[src/rtl/alu_pkg.sv]
// Shared types and constants for the ALU issue stage and its command FIFO.
// Optional feature macro used by the top: ALU_STICKY_FLAGS_EN.
package alu_pkg;

  localparam int DATA_W    = 32;
  localparam int OP_W      = 4;
  localparam int FLAG_W    = 3;
  localparam int OP_MAX    = 5;
  // Tag storage width inside the command struct; the top's TAG_W must not exceed it.
  localparam int TAG_MAX_W = 16;

  localparam int FLG_ZERO  = 0;
  localparam int FLG_OVF   = 1;
  localparam int FLG_CARRY = 2;

  typedef enum logic [OP_W-1:0] {
    ALU_ADD = 4'd0,
    ALU_SUB = 4'd1,
    ALU_AND = 4'd2,
    ALU_OR  = 4'd3,
    ALU_XOR = 4'd4,
    ALU_SHL = 4'd5
  } alu_op_e;

  // op stays a raw vector so illegal encodings survive the queue and can be flagged.
  typedef struct packed {
    logic [DATA_W-1:0]    a;
    logic [DATA_W-1:0]    b;
    logic [OP_W-1:0]      op;
    logic [TAG_MAX_W-1:0] tag;
  } alu_cmd_t;

  function automatic logic op_is_legal(input logic [OP_W-1:0] op);
    return (op <= OP_W'(OP_MAX));
  endfunction

endpackage

[src/rtl/alu_issue_stage_fifo.sv]
// Synchronous command FIFO of alu_cmd_t with push/pop, empty and occupancy count.
// DEPTH must be a power of two (>= 2) so the pointers wrap by natural overflow.
module alu_cmd_fifo
  import alu_pkg::*;
#(
  parameter  int DEPTH = 4,
  localparam int AW    = $clog2(DEPTH),
  localparam int CW    = AW + 1
) (
  input  logic          clk,
  input  logic          rst_n,
  input  logic          push,
  input  alu_cmd_t      push_data,
  input  logic          pop,
  output alu_cmd_t      head,
  output logic          empty,
  output logic [CW-1:0] count
);

  logic [AW-1:0] wr_ptr_q, wr_ptr_d;
  logic [AW-1:0] rd_ptr_q, rd_ptr_d;
  logic [CW-1:0] count_q, count_d;
  logic          full;
  logic          do_push;
  logic          do_pop;
  alu_cmd_t      mem_q [DEPTH];

  assign full    = (count_q == CW'(DEPTH));
  assign empty   = (count_q == '0);
  assign do_push = push && !full;
  assign do_pop  = pop && !empty;

  always_comb begin
    wr_ptr_d = wr_ptr_q;
    rd_ptr_d = rd_ptr_q;
    count_d  = count_q;
    if (do_push) wr_ptr_d = wr_ptr_q + AW'(1);
    if (do_pop)  rd_ptr_d = rd_ptr_q + AW'(1);
    case ({do_push, do_pop})
      2'b10:   count_d = count_q + CW'(1);
      2'b01:   count_d = count_q - CW'(1);
      default: count_d = count_q;
    endcase
  end

  always_ff @(posedge clk or negedge rst_n) begin
    if (!rst_n) begin
      wr_ptr_q <= '0;
      rd_ptr_q <= '0;
      count_q  <= '0;
    end else begin
      wr_ptr_q <= wr_ptr_d;
      rd_ptr_q <= rd_ptr_d;
      count_q  <= count_d;
    end
  end

  // Storage needs no reset: an entry is only observed once count says it was written.
  always_ff @(posedge clk) begin
    if (do_push) mem_q[wr_ptr_q] <= push_data;
  end

  assign head  = mem_q[rd_ptr_q];
  assign count = count_q;

endmodule

[src/rtl/alu_issue_stage.sv]
// Command queue and registered result stage wrapped around an external combinational ALU.
// Optional macro ALU_STICKY_FLAGS_EN adds clr_sticky / sticky_flags accumulation.
module alu_issue_stage
  import alu_pkg::*;
#(
  parameter int DEPTH = 4,
  parameter int TAG_W = 4
) (
  input  logic              clk,
  input  logic              rst_n,
  // Both interfaces: a transfer happens on a rising edge where valid && ready;
  // valid, once raised, keeps its payload stable until that transfer.
  input  logic              cmd_valid,
  output logic              cmd_ready,
  input  logic [DATA_W-1:0] cmd_a,
  input  logic [DATA_W-1:0] cmd_b,
  input  logic [OP_W-1:0]   cmd_op,
  input  logic [TAG_W-1:0]  cmd_tag,
  output logic [DATA_W-1:0] alu_a,
  output logic [DATA_W-1:0] alu_b,
  output logic [OP_W-1:0]   alu_opcode,
  input  logic [DATA_W-1:0] alu_result,
  input  logic              alu_zero,
  input  logic              alu_ovf,
  input  logic              alu_carry,
`ifdef ALU_STICKY_FLAGS_EN
  input  logic              clr_sticky,
  output logic [1:0]        sticky_flags,
`endif
  output logic              res_valid,
  input  logic              res_ready,
  output logic [DATA_W-1:0] res_data,
  output logic [FLAG_W-1:0] res_flags,
  output logic [TAG_W-1:0]  res_tag,
  output logic              res_err
);

  localparam int CW = $clog2(DEPTH) + 1;

  alu_cmd_t      push_cmd;
  alu_cmd_t      head;
  logic          fifo_empty;
  logic [CW-1:0] fifo_count;
  logic          push;
  logic          load;
  logic          head_legal;
  logic          unused_tag;

  logic              res_valid_q, res_valid_d;
  logic [DATA_W-1:0] res_data_q,  res_data_d;
  logic [FLAG_W-1:0] res_flags_q, res_flags_d;
  logic [TAG_W-1:0]  res_tag_q,   res_tag_d;
  logic              res_err_q,   res_err_d;

  assign cmd_ready = (fifo_count != CW'(DEPTH));
  assign push      = cmd_valid && cmd_ready;

  always_comb begin
    push_cmd     = '0;
    push_cmd.a   = cmd_a;
    push_cmd.b   = cmd_b;
    push_cmd.op  = cmd_op;
    push_cmd.tag = TAG_MAX_W'(cmd_tag);
  end

  alu_cmd_fifo #(
    .DEPTH (DEPTH)
  ) u_fifo (
    .clk       (clk),
    .rst_n     (rst_n),
    .push      (push),
    .push_data (push_cmd),
    .pop       (load),
    .head      (head),
    .empty     (fifo_empty),
    .count     (fifo_count)
  );

  // The ALU sees zeros rather than stale storage whenever nothing is queued.
  assign alu_a      = fifo_empty ? '0 : head.a;
  assign alu_b      = fifo_empty ? '0 : head.b;
  assign alu_opcode = fifo_empty ? '0 : head.op;

  assign head_legal = op_is_legal(head.op);
  assign load       = !fifo_empty && (!res_valid_q || res_ready);
  assign unused_tag = ^head.tag;

  always_comb begin
    res_valid_d = res_valid_q;
    res_data_d  = res_data_q;
    res_flags_d = res_flags_q;
    res_tag_d   = res_tag_q;
    res_err_d   = res_err_q;
    if (load) begin
      res_valid_d = 1'b1;
      res_tag_d   = head.tag[TAG_W-1:0];
      res_err_d   = !head_legal;
      res_data_d  = '0;
      res_flags_d = '0;
      // ALU output is undefined for illegal opcodes, so publish clean zeros instead.
      if (head_legal) begin
        res_data_d             = alu_result;
        res_flags_d[FLG_ZERO]  = alu_zero;
        res_flags_d[FLG_OVF]   = alu_ovf;
        res_flags_d[FLG_CARRY] = alu_carry;
      end
    end else if (res_valid_q && res_ready) begin
      res_valid_d = 1'b0;
    end
  end

  always_ff @(posedge clk or negedge rst_n) begin
    if (!rst_n) begin
      res_valid_q <= 1'b0;
      res_data_q  <= '0;
      res_flags_q <= '0;
      res_tag_q   <= '0;
      res_err_q   <= 1'b0;
    end else begin
      res_valid_q <= res_valid_d;
      res_data_q  <= res_data_d;
      res_flags_q <= res_flags_d;
      res_tag_q   <= res_tag_d;
      res_err_q   <= res_err_d;
    end
  end

  assign res_valid = res_valid_q;
  assign res_data  = res_data_q;
  assign res_flags = res_flags_q;
  assign res_tag   = res_tag_q;
  assign res_err   = res_err_q;

`ifdef ALU_STICKY_FLAGS_EN
  logic [1:0] sticky_q, sticky_d;
  logic [1:0] new_sticky;

  assign new_sticky = {alu_carry, alu_ovf};

  // A clear landing on the same edge as a legal load keeps that load's flags.
  always_comb begin
    sticky_d = sticky_q;
    if (clr_sticky) sticky_d = '0;
    if (load && head_legal) sticky_d = sticky_d | new_sticky;
  end

  always_ff @(posedge clk or negedge rst_n) begin
    if (!rst_n) sticky_q <= '0;
    else        sticky_q <= sticky_d;
  end

  assign sticky_flags = sticky_q;
`endif

endmodule

[config.mk]
export PLATFORM = ihp-sg13g2
export DESIGN_NAME = alu_issue_stage
export DESIGN_NICKNAME = d
export VERILOG_FILES = /design/src/rtl/alu_pkg.sv /design/src/rtl/alu_issue_stage_fifo.sv /design/src/rtl/alu_issue_stage.sv
export SDC_FILE = /design/constraint.sdc
export NUM_CORES = 1
export LEC_CHECK = 0
export BUFFER_PORTS_ARGS = -buffer_cell sg13g2_buf_2
export CAP_MARGIN = 10
export CORE_ASPECT_RATIO = 0.75
export CORE_UTILIZATION = 30
export DETAILED_ROUTE_END_ITERATION = 12
export SYNTH_ARGS = -nofsm -noshare
export SYNTH_HDL_FRONTEND = slang
export SYNTH_SLANG_ARGS = --single-unit
[constraint.sdc]
create_clock -name clk -period 1 [get_ports clk]
set_input_delay 0 -clock clk [delete_from_list [all_inputs] [get_ports clk]]
set_output_delay 0 -clock clk [all_outputs]
set_load 0.005 [all_outputs]
==> impl_metrics.yaml, run 1 <==
drt:
  vias: 9804
  avgViaCountPerCell: 5.387
  routed_wl_mm: 55.78
  wl_per_cell_um: 30.65
  postRouteAntennaNets: 0
  first_iter_violations: 396
  first_pass_iters: 4
  drcViolationCount: 0
timing:
  report.final.slew_viol_count: 0
  tns_ps: -59500
  finalSetupViolations: 396
  max_freq_mhz: 783.5
  rsz0062_at_grt: "yes"
  drv_fanout: 0
  setup_ws_ps: -276.4
  worstMarginPinSlew_ps: 192.7
  fin_skew_ps: 3.756
  fin_crit_ps: 1276
  maxSlewHeadroom: 0.9231
  hold_viol_final: 0
  final.period_utilization: 1.276
synthesis:
  yosys.area.top_type: "dfrbpq_1"
  ys_warn_count: 1
  syn_inst: 985
  yosysSeqAreaShare: 0.5890
  netlist.area_leader.share: 0.5890
  synthDistinctLibCells: 30
  synth-seq-cells: 336
  ys.flop_type: "dfrbpq_1"
  synth_commonest_cells: "dfrbpq_1 (336), mux2_1 (292), mux4_1 (72), nor2b_1 (71)"
  synthMostInstantiatedCell: "dfrbpq_1"
  syn_avg_cell_area_sq_um: 28.37
  netlist_area_sq_mm: 0.02795
  synth_area_leaders: "dfrbpq_1 (59%), mux2_1 (19%), mux4_1 (9.8%)"
worst_setup_path:
  worstSetupPathType: "reg2reg"
  path_buf_inv: 5
  path_cells: "buf_8 -> buf_1 -> mux4_1 -> a21oi_2 -> buf_8 -> buf_1 -> buf_1 -> nand3_1 -> o21ai_1"
  r2r-end: "res_data[5]"
  r2r_start: "u_fifo.rd_ptr_q[0]"
  crit_top_cell: "buf_1"
  arrival_ps: 1430
  startpoint: "u_fifo.rd_ptr_q[0]"
  slowest_stage: "mux4_1"
  path_delay_family: "buffers and inverters"
  path_max_fanout: 7
  cp_slowest_stage_delay_ps: 250
  rr_worst_depth: 9
  worst-path-stages: 9
  crit_required_ps: 1150
  worstSetupStartpointType: "flip-flop"
  end_kind: "flip-flop"
  worstSetupEndpoint: "res_data[5]"
  r2r_slack_ps: -280
global_routing:
  grt_max_degree: 9
  grt_pass1_wl_mm: 83.38
  grt-ovfl-total: 0
  antenna_found_initial: 0
  grt_pass1_vias: 11038
  track_usage: 0.06146
clock_network:
  clock_sinks: 336
  clock_path_buffers: 3
  cts_root_buf: "buf_16"
  clk_pin_slew_ps: 30
  clk_latency_ps: 280
  cts_max_level: 3
  numCtsBuffers: 51
  cts_tree: "done"
floorplan:
  core_area_sq_mm: 0.09177
  start_util: 0.3045
  std_cell_rows: 69
  tap_cells: 0
  die_w_um: 387.4
  pin_count: 221
  die_h_um: 299.3
  die-area_sq_mm: 0.1160
run_status:
  violations: "setup timing"
  status: "finished, violations left"
worst_hold_path:
  hold_path_class: "in2reg"
pwr:
  peakVddDrop_mv: 19.31
  powerDensity_mw_per_mm2: 1670
  p_leak_uw: 3.618
layout:
  area_growth_pct: 45.92
  diodes: 0
  final_nets: 1927
  finalNonFillerCells: 1820
  drive_gt1_frac: 0.2808
placement:
  io_buffers: 220
  hpwlAfterDp_mm: 40.25
  place_congestion: 0.4721
  dp_cells: 1593
job:
  max_cap_violations: 0
[routing by layer]
layer | up-vias | wire [um] | track usage
Metal5 | - | 0 | 0
Metal4 | 0 | 635 | 0
Metal3 | 50 | 23890 | 0.09993
Metal2 | 4463 | 31260 | 0.1503
Metal1 | 5291 | - | -
[power breakdown]
group	total (uW)	internal [uW]	switching [uW]
registers	29700	27400	2260
logic	26000	17500	8450
clock network	12400	8280	4150
[worst register-to-register path: stages (launching register included)]
cell      delay, ps
dfrbpq_1        180
buf_8            90
buf_1            90
mux4_1          250
a21oi_2         140
buf_8           130
buf_1            80
buf_1            80
nand3_1          70
o21ai_1          40
[registers in the layout, summed over array words and instances (netlist names)]
register	cells
u_fifo.mem_q	288
res_data	32
res_tag	4
res_flags	3
u_fifo.count	3
u_fifo.rd_ptr_q	2
u_fifo.wr_ptr_q	2
res_err	1
res_valid	1
[stage by stage]
step                        util  hold WS (ps)  total power (uW)  worst slack (ps)  instance area (sq um)
after global placement    0.3593         167.2             50270            -204.1                  32970
final                     0.4444         73.37             68090            -276.4                  40780
after CTS                 0.4355         2.592             67310            -302.9                  39970
after detailed placement  0.3593         170.7             50610            -220.5                  32970
after floorplan                -         97.01             43820            -34.58                  30390
after global routing      0.4444         37.87             71240            -371.2                  40780
[logic make-up (layout without fill, tap and decap cells)]
| group | count (synthesis) | count (layout) | share of synthesized area |
|---|---|---|---|
| compound gates | 45 | 45 | 0.01545 |
| xor+xnor | 5 | 5 | 0.002597 |
| buf+inv | 111 | 659 | 0.06434 |
| flops | 336 | 336 | 0.5890 |
| mux | 364 | 364 | 0.2878 |
| other cells | 1 | 288 | 0.0002597 |
| simple gates | 123 | 123 | 0.04058 |
[layout by cell type (no fill, tap or decap), types with 4 or more instances in the layout]
cell           netlist  layout
inv_1               36      36
buf_1               15      65
nor2b_2              0      50
nand3_1             36      36
dfrbpq_2             0       4
xnor2_1              4       4
buf_16              16     138
a21oi_1              4       4
o21ai_1             36      36
buf_8               24      52
tiehi                1     288
dfrbpq_1           336     332
nor2b_1             71      21
buf_2               15     245
mux4_1              72      72
dlygate4sd3_1        0     109
buf_4                4      13
mux2_1             292     292
[cell type report]
class	instances	area [sq um]
Sequential cell	336	16470
Tie cell	288	2090
Multi-Input combinational cell	537	9869
Timing Repair Buffer	565	9564
Fill cell	5055	50990
Inverter	37	203.2
Clock buffer	57	2586
[worst min-delay path by stage]
stage / from / endpoint / slack (ps) / depth (start not counted)
CTS: cmd_valid / u_fifo.count[2] / 3 / 5
detailed placement: alu_result[11] / res_data[11] / 170 / 3
global route: res_ready / res_valid / 40 / 4
global placement: alu_result[9] / res_data[9] / 170 / 3
finish: cmd_valid / u_fifo.count[2] / 70 / 5
floorplan: rst_n / res_data[0] / 100 / 0
[timing repair]
action                                  CTS  global route
setup buffers                            40            36
cloned                                    0             0
hold buffers                            109             0
endpoints found under the hold margin   329             0
pin swaps                                 8            16
gates resized for setup                 203           101
endpoints found under the setup margin  395           400
No activity file was read; power rests on OpenSTA's default activity.
==> run 2: changes to the inputs <==
--- a/config.mk
+++ b/config.mk
@@ -5,11 +5,13 @@
 export SDC_FILE = /design/constraint.sdc
 export NUM_CORES = 1
 export LEC_CHECK = 0
-export BUFFER_PORTS_ARGS = -buffer_cell sg13g2_buf_2
+export BUFFER_PORTS_ARGS = -buffer_cell sg13g2_buf_4
 export CAP_MARGIN = 10
 export CORE_ASPECT_RATIO = 0.75
+export CORE_MARGIN = 20
 export CORE_UTILIZATION = 30
 export DETAILED_ROUTE_END_ITERATION = 12
+export PLACE_DENSITY = 0.54
 export SYNTH_ARGS = -nofsm -noshare
 export SYNTH_HDL_FRONTEND = slang
 export SYNTH_SLANG_ARGS = --single-unit
==> run 2 against run 1 <==
  * The flow still finishes with violations (setup timing)
  * Combinational power increased by 12%
  * Via count decreased by 2.9%
  * Clock skew increased by 1.2 ps
  * Final area increased by 2.6%
  * Utilization increased by 1.2 points
  * Flip-flop and latch count unchanged
  * Cell count decreased by 1.1%
  * Hold slack improved by 24 ps
  * Critical path depth decreased by 1
  * Setup slack improved by 29 ps
  * Critical endpoint is now alu_a[27]
  * Largest cell class unchanged
==> impl_metrics.yaml, run 2 (same netlist as run 1, synthesis figures left out) <==
run_status:
  violations: "setup timing"
  status: "finished, violations left"
timing:
  finalSetupViolations: 393
  whs_ps: 97.84
  report.final.slew_viol_count: 0
  maxSlewHeadroom: 0.9096
  drv_fanout: 0
  fin_crit_ps: 1248
  final.period_utilization: 1.248
  setup_ws_ps: -247.7
  fin_skew_ps: 4.919
  worstMarginPinSlew_ps: 226.6
  rsz0062_at_grt: "yes"
  hold_viol_final: 0
  max_freq_mhz: 801.5
floorplan:
  std_cell_rows: 69
  tap_cells: 0
  pin_count: 221
  die_h_um: 304.3
  core_area_sq_mm: 0.09177
  start_util: 0.3045
  die_w_um: 392.4
  die-area_sq_mm: 0.1194
clock_network:
  cts_max_level: 3
  cts_root_buf: "buf_16"
  cts_tree: "done"
  clk_pin_slew_ps: 20
  clk_latency_ps: 280
  clock_sinks: 336
  clock_path_buffers: 3
  numCtsBuffers: 51
layout:
  finalNonFillerCells: 1800
  final_common_cell: "dfrbpq_1"
  final_nets: 1906
  layout_common_cells: "dfrbpq_1 (331), mux2_1 (292), tiehi (288)"
  drive_gt1_frac: 0.2852
  final_util: 0.4561
  largest-register: "u_fifo.mem_q"
  postLayoutCellArea_sq_mm: 0.04186
  largest_reg_flops: 288
  area_growth_pct: 49.78
global_routing:
  track_usage: 0.06011
  grt_max_degree: 9
  grt_pass1_vias: 11081
  grt-ovfl-total: 0
  grt_pass1_wl_mm: 83.56
  antenna_found_initial: 1
drt:
  wl_per_cell_um: 31.07
  drcViolationCount: 0
  wl_metal4_um: 204
  avgViaCountPerCell: 5.291
  vias: 9523
  routed-wl-metal3_mm: 24.94
  first_iter_violations: 234
  metal2_length_mm: 30.78
  postRouteAntennaNets: 0
  routed_wl_mm: 55.92
  first_pass_iters: 4
pwr:
  seqPwrFrac: 0.417
  p_sw_frac: 0.2133
  peakVddDrop_mv: 22.40
  powerDensity_mw_per_mm2: 1701
  p_sw_uw: 15180
  p_clk_frac: 0.175
  p_comb_frac: 0.408
  p_int_uw: 56010
  p_leak_uw: 3.584
worst_setup_path:
  r2r_slack_ps: -210
  path_max_fanout: 8
  startpoint: "u_fifo.rd_ptr_q[0]"
  worstSetupPathType: "reg2out"
  cp_slowest_stage_delay_ps: 190
  path_delay_family: "buffers and inverters"
  crit_required_ps: 1000
  r2r_start: "u_fifo.count[2]"
  crit_top_cell: "buf_16"
  path_cells: "buf_8 -> buf_16 -> buf_16 -> buf_16 -> buf_2 -> mux4_1 -> nor2b_2 -> buf_8"
  worstSetupStartpointType: "flip-flop"
  slowest_stage: "mux4_1"
  end_kind: "output pin"
  arrival_ps: 1250
  path_buf_inv: 6
job:
  max_cap_violations: 0
worst_hold_path:
  worstHoldStart: "cmd_valid"
  hold_path_class: "in2reg"
placement:
  dp_cells: 1576
  hpwlAfterDp_mm: 41.46
  place_congestion: 0.4966
  io_buffers: 220
  placed_cell_area_sq_mm: 0.03421
==> run 2: cell types whose count changed in the layout (fill, tap and decap cells not counted), moves of 5 or more <==
cell,change
nor2b_1,-12
buf_8,+23
buf_4,+192
nor2b_2,+12
buf_2,-221
buf_1,-10
buf_16,-5
==> run 2: metrics by stage <==
stage          TNS [ps]  setup slack [ps]  total power, uW
6_report         -60780            -247.7            71200
3_5_place_dp     -35720            -166.9            52860
5_1_grt          -99390            -368.0            74410
4_1_cts          -54080            -328.4            70040
3_3_place_gp     -27820            -146.6            52640
2_1_floorplan     -3803            -34.58            43820
==> run 2: path summary, 6_finish.rpt <==
path | to | cells past startpoint
max in group asynchronous | res_data[29] | 4
max | alu_a[27] | 8
min reg2reg | res_data[8] | 2
min in group asynchronous | res_data[15] | 2
min | u_fifo.count[0] | 6
max reg2reg | u_fifo.mem_q[3][7] | 10
==> run 2: worst reg2reg max path: cells and delay by family, from the launching register on <==
kind | cells | stage delay (ps)
AND/OR/NAND/NOR | 1 | 80
flip-flops | 1 | 200
buffers and inverters | 7 | 620
AO/OA/AOI/OAI | 1 | 80
multiplexers | 1 | 130
==> run 2: power groups by stage <==
stage	Sequential [uW]	Combinational [uW]	Clock, uW
after global placement	29800	22800	0
after CTS	29800	27600	12700
after detailed placement	29900	23000	0
after floorplan	28900	14900	0
final	29700	29100	12400
after global routing	30200	31000	13100
==> run 2: layout make-up <==
cell class                 instances  area (sq um)
timing repair buffer             544         10590
tie                              288          2090
antenna                            1         5.443
multi-input combinational        537          9914
sequential                       336         16470
fill                            4986         49910
inverter                          37         203.2
clock buffer                      57          2586
==> run 2: timing repair <==
| item | CTS | global route |
|---|---|---|
| endpoints found under the setup margin | 394 | 397 |
| hold endpoints to repair | 332 | 0 |
| pin swaps | 12 | 4 |
| resized for setup | 194 | 88 |
| setup buffers | 36 | 31 |
| hold buffers | 109 | 0 |
==> run 2: per-layer routing <==
metal	track usage	part of all wire
Metal2	0.1427	0.55
Metal5	0	0
Metal4	0	0.0036
Metal3	0.1015	0.45
==> run 3: changes to the inputs <==
--- a/config.mk
+++ b/config.mk
@@ -8,10 +8,10 @@
 export BUFFER_PORTS_ARGS = -buffer_cell sg13g2_buf_4
 export CAP_MARGIN = 10
 export CORE_ASPECT_RATIO = 0.75
-export CORE_MARGIN = 20
-export CORE_UTILIZATION = 30
+export CORE_MARGIN = 22
+export CORE_UTILIZATION = 50
 export DETAILED_ROUTE_END_ITERATION = 12
-export PLACE_DENSITY = 0.54
+export PLACE_DENSITY = 0.81
 export SYNTH_ARGS = -nofsm -noshare
 export SYNTH_HDL_FRONTEND = slang
 export SYNTH_SLANG_ARGS = --single-unit
==> run 3 against run 2 <==
  * The run still ends with setup timing unresolved
  * Sequential power is essentially flat
  * First-iteration DRC count is 92% higher
  * Non-clock buffer count decreased by 7
  * Setup slack lost 0.87 ps
  * Final area shrank 0.80%
  * Flip-flop and latch count is the same
==> impl_metrics.yaml, run 3 (same netlist as run 1, synthesis figures left out) <==
placement:
  io_buffers: 220
  hpwlAfterDp_mm: 39.98
  placed_cell_area_sq_mm: 0.03394
  place_congestion: 0.6030
timing:
  rsz0062_at_grt: "yes"
  drv_fanout: 0
  setup_ws_ps: -248.5
  whs_ps: 238.0
  fin_skew_ps: 6.458
  final.period_utilization: 1.249
  report.final.slew_viol_count: 0
  worstMarginPinSlew_ps: 226.5
  finalSetupViolations: 394
  maxSlewHeadroom: 0.9097
  fin_crit_ps: 1249
  hold_viol_final: 0
  max_freq_mhz: 800.9
pwr:
  p_clk_frac: 0.163
  p_int_uw: 55240
  p_comb_frac: 0.415
  p_sw_uw: 15790
  p_sw_frac: 0.2223
  powerDensity_mw_per_mm2: 1711
  p_leak_uw: 1.334
  peakVddDrop_mv: 19.41
  seqPwrFrac: 0.423
clock_network:
  numCtsBuffers: 51
  cts_tree: "done"
  clock_sinks: 336
  clk_pin_slew_ps: 30
  clk_latency_ps: 320
  cts_root_buf: "buf_8"
  cts_max_level: 3
  clock_path_buffers: 3
floorplan:
  start_util: 0.5116
  tap_cells: 0
  pin_count: 221
  die-area_sq_mm: 0.07885
  die_h_um: 248.7
  std_cell_rows: 53
  core_area_sq_mm: 0.05462
  die_w_um: 317.0
worst_setup_path:
  crit_required_ps: 1190
  r2r_slack_ps: -250
  path_cells: "buf_8 -> buf_8 -> mux4_1 -> a21oi_2 -> buf_8 -> buf_16 -> nand3_1 -> o21ai_1"
  r2r_start: "u_fifo.rd_ptr_q[0]"
  path_max_fanout: 8
  worstSetupPathType: "reg2reg"
  cp_slowest_stage_delay_ps: 230
  worstSetupStartpointType: "flip-flop"
  worstSetupEndpoint: "res_data[2]"
  arrival_ps: 1430
  slowest_stage: "mux4_1"
  crit_top_cell: "buf_8"
  startpoint: "u_fifo.rd_ptr_q[0]"
  rr_worst_depth: 8
  r2r-end: "res_data[2]"
  end_kind: "flip-flop"
drt:
  postRouteAntennaNets: 0
  routed_wl_mm: 59.54
  drcViolationCount: 0
  vias: 10048
  first_pass_iters: 4
  first_iter_violations: 450
  wl_per_cell_um: 33.22
  avgViaCountPerCell: 5.607
global_routing:
  track_usage: 0.09592
  grt_pass1_wl_mm: 87.85
  grt_util_metal4: 0.0003273
  grt_use_metal2: 0.2422
  grt_max_degree: 9
  antenna_found_initial: 0
  global_route.usage.metal3: 0.1513
  grt_pass1_vias: 11234
  grt-ovfl-total: 0
  top_usage_layer: "Metal2"
layout:
  drive_gt1_frac: 0.2790
  final_nets: 1899
  postLayoutCellArea_sq_mm: 0.04152
  largest_reg_flops: 288
  nFillCells: 1821
  largest-register: "u_fifo.mem_q"
  final_common_cell: "dfrbpq_1"
  layout_common_cells: "dfrbpq_1 (331), mux2_1 (292), tiehi (288)"
  diodes: 0
  area_growth_pct: 48.58
run_status:
  violations: "setup timing"
  status: "finished, violations left"
worst_hold_path:
  whs_path_depth: 4
  hold_path_class: "in2reg"
job:
  max_cap_violations: 0
-- run 3: worst max-delay path: cells and delay by family (launching register included) --
kind            cells  cell delay (ps)
buf+inv             4              380
mux                 1              230
flops               1              200
compound gates      2              180
simple gates        1              120
-- run 3: final cells by class --
| cell class | instances | area [sq um] | area share |
|---|---|---|---|
| multi-input combinational | 537 | 9925 | 0.2390 |
| tie | 288 | 2090 | 0.05034 |
| timing repair buffer | 537 | 10450 | 0.2516 |
| sequential | 336 | 16470 | 0.3966 |
| clock buffer | 57 | 2390 | 0.05755 |
| inverter | 37 | 203.2 | 0.004894 |
-- run 3: worst min-delay path by stage --
stage / startpoint / end
after CTS: alu_result[4] / res_data[4]
after global placement: alu_result[12] / res_data[12]
after global routing: alu_result[4] / res_data[4]
after detailed placement: alu_result[8] / res_data[8]
after floorplan: rst_n / res_data[0]
final: alu_result[27] / res_data[27]
-- run 3: metal layers --
| metal | wire length [um] | vias up |
|---|---|---|
| Metal1 | - | 5235 |
| Metal2 | 33160 | 4686 |
| Metal3 | 25600 | 125 |
| Metal4 | 711 | 2 |
| Metal5 | 62 | - |
-- run 3: timing repair --
action / CTS / global route
hold endpoints to repair: 330 / 0
hold buffers: 110 / 0
pin swaps: 8 / 8
setup buffers: 32 / 25
gates resized for setup: 212 / 73
endpoints found under the setup margin: 382 / 399
-- run 3: power groups by stage --
stage               registers [uW]  logic, uW  clock network, uW
finish                       30000      29500              11600
global route                 30500      31100              12100
CTS                          29900      27400              11600
detailed placement           30000      22000                  0
global placement             29700      21700                  0
floorplan                    28900      14900                  0
-- run 3: metrics by stage --
step           total power [uW]  setup WS (ps)  utilization  TNS, ps  std cells
2_1_floorplan             43820         -34.58            -    -3803       1272
3_3_place_gp              51410         -77.33       0.6213    -7561       1572
3_5_place_dp              52020         -123.4       0.6214   -14180       1573
4_1_cts                   68860         -252.2       0.7453   -42230       1772
5_1_grt                   73660         -340.8       0.7602   -81420       1792
6_report                  71030         -248.5       0.7602   -52970       1792
